--- src/rtl/instr_fetch_sequencer.sv ---
`timescale 1ns/1ps
// -----------------------------------------------------------------------------
// instr_fetch_sequencer
//
// Byte-wide instruction fetch front end of the 8-bit 5-stage core. Each
// instruction is fetched as two consecutive bytes from 8-bit instruction
// memory at the program counter. The bytes are handed to the downstream
// 16-bit instruction register through its half-load interface: the first
// byte with ir_loadhigh, the second with ir_loadlow. The assembled
// instruction is flagged to decode with instr_valid. A jump redirects the PC.
//
// Parameters
//   RESET_PC      PC value loaded on reset.
//
// Ports
//   clock         system clock, rising-edge active
//   reset         asynchronous, active-high reset
//   stall         decode not ready; holds instr_valid while in ISSUE
//   jump_valid    single-cycle redirect request (wins over everything else)
//   jump_addr     redirect target PC
//   mem_ready     mem_data is valid this cycle for the current mem_addr
//   mem_data      instruction memory read byte
//   mem_rd        read request (HI and LO states)
//   mem_addr      read address, always equal to pc
//   ir_loadhigh   one-cycle strobe: IR high byte <= ir_halfvalue
//   ir_loadlow    one-cycle strobe: IR low byte  <= ir_halfvalue
//   ir_halfvalue  byte presented to the IR with the strobes
//   instr_valid   IR holds a complete instruction (ISSUE state)
//   pc            current fetch address
// -----------------------------------------------------------------------------
module instr_fetch_sequencer #(
   parameter logic [15:0] RESET_PC = 16'h0000
) (
   input  logic        clock,
   input  logic        reset,
   input  logic        stall,
   input  logic        jump_valid,
   input  logic [15:0] jump_addr,
   input  logic        mem_ready,
   input  logic [7:0]  mem_data,
   output logic        mem_rd,
   output logic [15:0] mem_addr,
   output logic        ir_loadhigh,
   output logic        ir_loadlow,
   output logic [7:0]  ir_halfvalue,
   output logic        instr_valid,
   output logic [15:0] pc
);

   typedef enum logic [2:0] {
      IDLE   = 3'd0,
      HI     = 3'd1,
      LO     = 3'd2,
      COMMIT = 3'd3,
      ISSUE  = 3'd4
   } state_t;

   state_t state;

   // Decoded from state so that an asynchronous reset drops the read request
   // and instr_valid immediately, without waiting for a clock edge.
   assign mem_rd      = (state == HI) || (state == LO);
   assign instr_valid = (state == ISSUE);
   assign mem_addr    = pc;

   always_ff @(posedge clock or posedge reset) begin
      if (reset) begin
         state        <= IDLE;
         pc           <= RESET_PC;
         ir_halfvalue <= 8'h00;
         ir_loadhigh  <= 1'b0;
         ir_loadlow   <= 1'b0;
      end else begin
         // Strobes are single-cycle pulses; ir_halfvalue keeps its last byte.
         ir_loadhigh <= 1'b0;
         ir_loadlow  <= 1'b0;

         if (jump_valid) begin
            // Redirect discards any half-fetched instruction; mem_data is
            // not captured even if mem_ready is high this cycle.
            pc    <= jump_addr;
            state <= HI;
         end else begin
            case (state)
               IDLE: state <= HI;

               HI: if (mem_ready) begin
                  ir_halfvalue <= mem_data;
                  ir_loadhigh  <= 1'b1;
                  pc           <= pc + 16'd1;   // wraps FFFF -> 0000
                  state        <= LO;
               end

               LO: if (mem_ready) begin
                  ir_halfvalue <= mem_data;
                  ir_loadlow   <= 1'b1;
                  pc           <= pc + 16'd1;
                  state        <= COMMIT;
               end

               // IR captures the low byte at the end of this cycle.
               COMMIT: state <= ISSUE;

               ISSUE: if (!stall) state <= HI;

               default: state <= IDLE;
            endcase
         end
      end
   end

endmodule

--- config.mk ---
export PLATFORM = ihp-sg13g2
export DESIGN_NAME = instr_fetch_sequencer
export DESIGN_NICKNAME = d
export VERILOG_FILES = /design/src/rtl/instr_fetch_sequencer.sv
export SDC_FILE = /design/constraint.sdc
export NUM_CORES = 1
export LEC_CHECK = 0
export BUFFER_PORTS_ARGS = -buffer_cell sg13g2_buf_1
export CORE_AREA = 17 17 101 104
export CTS_CLUSTER_SIZE = 7
export DETAILED_ROUTE_END_ITERATION = 10
export DIE_AREA = 0 0 118 121
export HOLD_SLACK_MARGIN = 0.02
export PLACE_DENSITY_LB_ADDON = 0.1
export SLEW_MARGIN = 20
export SYNTH_ARGS = -nofsm -noshare
export SYNTH_HDL_FRONTEND = slang
export SYNTH_SLANG_ARGS = --single-unit
--- constraint.sdc ---
create_clock -name clock -period 1.1 [get_ports clock]
set_input_delay 0.11 -clock clock [delete_from_list [all_inputs] [get_ports clock]]
set_output_delay 0.11 -clock clock [all_outputs]
set_load 0.01 [all_outputs]
==> summary.md, run 1 <==
| Metric | Value |
|---|---|
| Internal cell power | 2.213 mW |
| Pre-antenna DRT Iters | 4 |
| Family with the most delay on the worst path | simple AND/OR/NAND/NOR gates |
| Setup-violating endpoint count in the final report | 0 |
| Worst setup SP type | flip-flop |
| Crit path capture | mem_addr[9] |
| Ys Warns | 1 |
| Clock power frac | 0.197 |
| Share of cells above drive strength 1 | 0.08163 |
| Chip width | 118 µm |
| Critical path endpoint category | flip-flop |
| Pins over their fanout limit | 0 |
| Distinct cells, synth | 29 |
| Post-Syn Area | 3054 µm² |
| CP required | 1.20 ns |
| PortBufs | 72 |
| Gpl congestion | 0.5162 |
| Final core utilization | 0.5496 |
| Setup TNS Final | 0 ns |
| Critical path type | flip-flop to flip-flop |
| Area grow syn2layout | 25.01% |
| CP cell instances | buf_1 > nand3_1 > nor3_2 > buf_1 > nand3b_1 > nand3_1 |
| Tapcells | 0 |
| RR Endpoint | mem_addr[9] |
| CTS sink count | 29 |
| Grt Metal3 use | 0.1205 |
| Leakage | 211.0 nW |
| First-pass GRT wire length | 10760 µm |
| R2r startpoint | mem_addr[6] |
| Status | finished, final reports clean |
| Post-DP HPWL | 5563 µm |
| Reg2reg path depth | 6 |
| Initial Util | 0.4397 |
| Core Region | 6946 µm² |
| Synth area leaders | dfrbpq_1 (47%), mux2_1 (4.8%), nand3_1 (4.5%) |
| Worst VDD drop | 0.006390 V |
| Initial DRC Count | 57 |
| Max-cap violations | 0 |
| Clock skew | 0.009345 ns |
| Max incr delay on CP | 0.20 ns |
| Fin area | 3818 µm² |
| Metal2 GRT Util | 0.1620 |
| Flop pwr share | 0.594 |
| Fin nets | 322 |
| Worst-Skew Late Latency | 0.22 ns |
| WP buf/inv | 2 |
| Synthesis-stage register bit count | 29 |
| WP data arrival | 1.12 ns |
| Antenna violations before repair | 0 |
| Net Switching | 0.6744 mW |
| FF-to-FF setup slack | 0.09 ns |
| F_max | 986.3 MHz |
| Via count | 1653 |
| # IOs | 73 |
| Antenna viol nets, final | 0 |
| Ant. Diodes | 0 |
| Grt total ovfl | 0 |
| Syn Area/Cell | 15.90 µm² |
| Switching share of power | 0.2336 |
| Routed WL | 6947 µm |
| CTS tree | done |
| Sequential-to-total area share from yosys stat | 0.4653 |
| Max Slew Vio Count | 0 |
| Relative slew slack | 0.9005 |
| Critical Path Start | mem_addr[6] |
| CTS max path bufs | 2 |
| Syn Nets | 221 |
| Top cell type's share of synthesized area | 0.4653 |
| Hold WC Path Type | primary input to flip-flop |
| CP Depth | 6 |
| Period minus WS final | 1.014 ns |
| Hold_buf cts | 0 |
| Placed insts | 278 |
| Filler cell count | 413 |
| Site Rows | 22 |
| Placed inst area | 3623 µm² |
| Largest net degree at the start of global routing | 9 |
| Comb pwr share | 0.209 |
| CTS H-tree lvls | 3 |
| Residual DRC count | 0 |
| Die area | 14280 µm² |
| Crit-path max FO | 5 |
| Cts bufs inserted | 9 |
| Power Density | 756.3 nW/µm² |
| Final Total Pwr | 2.887 mW |
| Worst slew pin tran | 0.2494 ns |
| Chip height | 121 µm |
| GR Layer Usage Metal4 | 0 |
| Period utilisation layout | 0.9217 |
| Yosys top cell by area | dfrbpq_1 |
| Register clock-pin slew on the reported worst setup and hold paths | 0.04 ns |
| Via count of the first global-routing pass | 1688 |
| Final std cells w/o fill | 294 |
| GR peak layer | Metal2 |
| Hold Violations, Final | 0 |
| Post-Syn Instances | 192 |
| Avg WL per Cell | 23.63 µm |
| Total GRT Usage | 0.06931 |
| CTS Root Cell | buf_4 |
| Vias per cell | 5.622 |
| Worst path slowest cell | nor3_2 |
timing repair:
action                                  CTS  global route
gates resized for setup                   0             6
setup buffers                             0             4
endpoints found under the setup margin    0             7
area by class of cell:
type	count	area [µm²]	area share
flip-flops and latches	29	1426	0.3736
clock inverters	3	16.33	0.004278
repair buffers	116	874.5	0.2291
inverters	12	65.32	0.01711
multi-input cells	125	1305	0.3417
clock buffers	9	130.6	0.03422
worst register-to-register path, stage by stage (launching register included):
cell,delay (ns)
dfrbpq_1,0.18
buf_1,0.11
nand3_1,0.15
nor3_2,0.20
buf_1,0.12
nand3b_1,0.08
nand3_1,0.05
power groups by stage:
stage	combinational [mW]	clock [mW]	sequential (mW)
2_1_floorplan	0.311	0	1.78
3_3_place_gp	0.604	0	1.73
3_5_place_dp	0.606	0	1.73
4_1_cts	0.611	0.584	1.71
5_1_grt	0.678	0.633	1.73
6_report	0.603	0.569	1.72
cell usage after synthesis:
library cell and number:
nand4_1 10, xor2_1 2, a22oi_1 12, nor4_1 5, xnor2_1 2, nor2_1 15, or3_1 1, dfrbpq_1 29
o21ai_1 11, buf_4 1, nor2b_1 2, buf_2 3, mux2_1 8, a21oi_2 2, a21o_1 4, a221oi_1 1
nand3_1 15, nand2_1 12, or4_1 1, or2_1 4, buf_8 4, nor3_2 2, nor3_1 2, buf_1 18
and2_1 2, inv_1 12, nand3b_1 4, a21oi_1 7, and3_1 1
sequential cells by signal, indices dropped and copies added, names as in the netlist:
| name | count |
|---|---|
| ir_loadlow | 1 |
| ir_halfvalue | 8 |
| mem_addr | 16 |
| state | 3 |
| ir_loadhigh | 1 |
stage by stage:
| step | hold slack (ns) | setup slack (ns) |
|---|---|---|
| 2_1_floorplan | 0.2094 | 0.01002 |
| 3_3_place_gp | 0.2867 | 0.02804 |
| 3_5_place_dp | 0.2729 | 0.02078 |
| 4_1_cts | 0.05547 | 0.01369 |
| 5_1_grt | 0.05451 | -0.002352 |
| 6_report | 0.06490 | 0.08609 |
routing by layer:
layer	up-vias	wire length, µm	part of all wire
Metal1	898	-	-
Metal2	738	3428	0.49
Metal3	17	3455	0.50
Metal4	0	62	0.0089
Metal5	-	0	0
how the worst min path moves through the flow:
stage | cells after the start | end | startpoint | slack [ns]
after global routing | 3 | mem_addr[2] | jump_addr[2] | 0.05
after floorplan | 2 | mem_addr[2] | jump_addr[2] | 0.21
after global placement | 3 | mem_addr[2] | jump_addr[2] | 0.29
after CTS | 3 | mem_addr[2] | jump_addr[2] | 0.06
final | 3 | mem_addr[2] | jump_addr[2] | 0.06
after detailed placement | 3 | mem_addr[2] | jump_addr[2] | 0.27
cell usage in the layout, fill, tap and decap left out, types with 3 or more instances in the layout:
| master | netlist | final |
|---|---|---|
| a21oi_1 | 7 | 7 |
| dfrbpq_2 | 0 | 3 |
| nand2_1 | 12 | 11 |
| nand3_1 | 15 | 15 |
| nand4_1 | 10 | 10 |
| mux2_1 | 8 | 8 |
| dfrbpq_1 | 29 | 26 |
| nor2_1 | 15 | 15 |
| o21ai_1 | 11 | 11 |
| buf_1 | 18 | 109 |
| or2_1 | 4 | 4 |
| buf_2 | 3 | 5 |
| buf_4 | 1 | 10 |
| inv_1 | 12 | 15 |
| a22oi_1 | 12 | 12 |
| nand3b_1 | 4 | 4 |
| a21o_1 | 4 | 4 |
| nor4_1 | 5 | 5 |
kinds of logic after synthesis:
group	Yosys count	synth area share
AOI/OAI and AO/OA	37	0.1270
and+or+nand+nor	76	0.2324
DFF	29	0.4653
muxes	8	0.04754
buffers and inverters	38	0.1088
xor gates and xnor gates	4	0.01902
No activity file was read; power rests on OpenSTA's default activity.
==> run 2, diff against run 1 <==
Settings changed: ABC_AREA set to 1, CORE_AREA 17 17 101 104 to 17 17 97 100, DIE_AREA 0 0 118 121 to 0 0 114 117.
==> run 2 against run 1 <==
The flow now finishes with violations (setup timing). Largest power group unchanged. Worst setup slack got worse by 0.30 ns. Clock skew fell by 0.0032 ns. Global-route usage down 0.36 points. Final cell count down 6.8%. Maximum frequency down 23%. Die area is 6.6% lower. Final area fell by 3.1%. Clock power up 10%. Register-to-register slack got worse by 0.30 ns. Sequential power is essentially flat. Flip-flop and latch count unchanged. Critical path type unchanged. Hold slack better by 0.013 ns.
==> summary.md, run 2 <==
| Metric | Value |
|---|---|
| Fin area | 3700 µm² |
| Ys Warns | 1 |
| Critical path type | flip-flop to flip-flop |
| Routed WL | 6349 µm |
| Period minus WS final | 1.313 ns |
| Final std cells w/o fill | 274 |
| Yosys top cell by area | dfrbpq_1 |
| Chip height | 117 µm |
| Status | finished, violations left |
| Commonest non-fill, non-tap cells in the layout | buf_1 (107), dfrbpq_1 (24), inv_1 (17), o21ai_1 (17), a22oi_1 (14) |
| CTS sink count | 29 |
| DRT Metal2 WL | 3633 µm |
| CTS H-tree lvls | 3 |
| Setup ws final | -0.2133 ns |
| Share of cells above drive strength 1 | 0.1496 |
| Power Density | 804.5 nW/µm² |
| Flip-flop count of the largest register after layout | 16 |
| Chip width | 114 µm |
| Vias per cell | 5.215 |
| Core Region | 6325 µm² |
| Syn Nets | 197 |
| Hold WC Path Type | primary input to flip-flop |
| Metal3 wire len | 2616 µm |
| Placed insts | 249 |
| Area grow syn2layout | 36.57% |
| Placed inst area | 3362 µm² |
| Tapcells | 0 |
| Die area | 13340 µm² |
| Period utilisation layout | 1.194 |
| Max-cap violations | 0 |
| Post-Syn Instances | 168 |
| Worst VDD drop | 0.007501 V |
| Main synth FF type | dfrbpq_1 |
| Syn Area/Cell | 16.12 µm² |
| Initial Util | 0.4283 |
| Post-Syn Area | 2709 µm² |
| Relative slew slack | 0.8908 |
| Critical path endpoint category | flip-flop |
| Cts bufs inserted | 9 |
| Ant. Diodes | 0 |
| Most common cell after layout, fill and taps aside | buf_1 |
| Via count of the first global-routing pass | 1493 |
| Sequential-to-total area share from yosys stat | 0.5245 |
| CP required | 1.20 ns |
| Hold Violations, Final | 0 |
| Post-DP HPWL | 5034 µm |
| # IOs | 73 |
| Hold_ws | 0.07833 ns |
| Family with the most delay on the worst path | simple AND/OR/NAND/NOR gates |
| Total GRT Usage | 0.06574 |
| Failing checks | setup timing |
| Worst slew pin tran | 0.2739 ns |
| Top cells by count, synth | dfrbpq_1 (29), buf_1 (21), o21ai_1 (17) |
| Top cell type's share of synthesized area | 0.5245 |
| RSZ-0062 raised after global routing | yes |
| Gpl congestion | 0.5005 |
| Grt total ovfl | 0 |
| Register clock-pin slew on the reported worst setup and hold paths | 0.04 ns |
| Setup-violating endpoint count in the final report | 6 |
| Routed wl Metal4 | 99 µm |
| CP cell instances | nand2_2 > nor3_2 > nand4_1 > nor3_2 > nand4_1 > buf_2 > nor3_2 > nand2_2 > buf_1 > nand2_2 > o21ai_1 |
| Distinct cells, synth | 21 |
| WP buf/inv | 2 |
| Most numerous cell in the Yosys netlist | dfrbpq_1 |
| Max Slew Vio Count | 0 |
| Residual DRC count | 0 |
| Leakage | 183.6 nW |
| CTS max path bufs | 2 |
| Pre-antenna DRT Iters | 4 |
| Worst-Skew Late Latency | 0.22 ns |
| Worst path slowest cell | dfrbpq_2 |
| Crit-path max FO | 4 |
| WP data arrival | 1.42 ns |
| Largest net degree at the start of global routing | 9 |
| Hold_buf cts | 0 |
| Site Rows | 21 |
| Avg WL per Cell | 23.17 µm |
| Fin nets | 298 |
| Via count | 1429 |
| Filler cell count | 357 |
| F_max | 761.5 MHz |
| PortBufs | 72 |
| Worst setup SP type | flip-flop |
| Synthesis-stage register bit count | 29 |
| Pins over their fanout limit | 0 |
| Final Total Pwr | 2.976 mW |
| CTS tree | done |
| Antenna violations before repair | 0 |
| Antenna viol nets, final | 0 |
| CTS Root Cell | buf_4 |
| First-pass GRT wire length | 9568 µm |
| Synth area leaders | dfrbpq_1 (52%), o21ai_1 (5.7%), buf_1 (5.6%) |
| Initial DRC Count | 68 |
| Max incr delay on CP | 0.19 ns |
| Clock skew | 0.006112 ns |
-- run 2: changes by cell type in the layout (fill, tap and decap cells not counted), moves of 4 or more --
| cell | delta |
|---|---|
| nand4_1 | -7 |
| nand3_1 | -8 |
| a21o_1 | -4 |
| nor2_1 | -9 |
| nand2_2 | +4 |
| or2_1 | -4 |
| nor4_1 | -5 |
| nand3b_1 | -4 |
| o21ai_1 | +6 |
| buf_8 | +4 |
-- run 2: final timing paths --
path                                 start         endpoint  slack (ns)  depth (start not counted)
max in group asynchronous            reset     mem_addr[10]        0.66                          3
hold reg to reg            ir_halfvalue[6]  ir_halfvalue[6]        0.32                          1
min in group asynchronous            reset         state[1]        0.32                          2
setup reg to reg               mem_addr[1]     mem_addr[14]       -0.21                         11
setup / recovery               mem_addr[1]     mem_addr[14]       -0.21                         11
hold / removal                 mem_data[6]  ir_halfvalue[6]        0.08                          2
-- run 2: cell families after synthesis --
kind of cell | count (synthesis) | synth area share
multiplexers | 8 | 0.05359
AO/OA/AOI/OAI | 37 | 0.1331
XOR/XNOR | 5 | 0.02680
AND/OR/NAND/NOR | 49 | 0.1628
buffers and inverters | 40 | 0.09915
flip-flops | 29 | 0.5245
-- run 2: worst register-to-register path: stages (launching register included) --
cell	delay (ns)
dfrbpq_2	0.19
nand2_2	0.06
nor3_2	0.09
nand4_1	0.15
nor3_2	0.12
nand4_1	0.11
buf_2	0.10
nor3_2	0.13
nand2_2	0.08
buf_1	0.09
nand2_2	0.03
o21ai_1	0.05
-- run 2: through the flow --
stage,TNS (ns),utilization,setup WS [ns]
global route,-1.751,0.5849,-0.3285
finish,-0.7327,0.5849,-0.2133
global placement,-0.3752,0.5316,-0.1248
floorplan,-1.166,-,-0.3162
detailed placement,-2.233,0.5316,-0.2043
CTS,-0.8625,0.5666,-0.2107
-- run 2: repair_timing --
item,4_1_cts,5_1_grt
pin swaps,1,9
endpoints found under the setup margin,24,25
gates resized for setup,7,16
setup buffers,2,8
-- run 2: final cells by class --
cell class / count / area (µm²) / area share
Sequential cell: 29 / 1430 / 0.3865
Multi-Input combinational cell: 99 / 1061 / 0.2869
Timing Repair Buffer: 111 / 898.1 / 0.2428
Clock buffer: 13 / 159.7 / 0.04316
Inverter: 19 / 134.3 / 0.03629
Clock inverter: 3 / 16.33 / 0.004414
-- run 2: layer usage --
metal,global-route usage,share of wire,vias to the layer above
Metal4,0,0.016,0
Metal3,0.1000,0.41,20
Metal1,-,-,786
Metal5,0,0,-
Metal2,0.1695,0.57,623
-- run 2: power by group --
group          switching [mW]  internal [mW]  total, mW
sequential             0.0803           1.66       1.74
combinational           0.329          0.279      0.608
clock                   0.279          0.348      0.627
total                   0.688           2.29       2.98
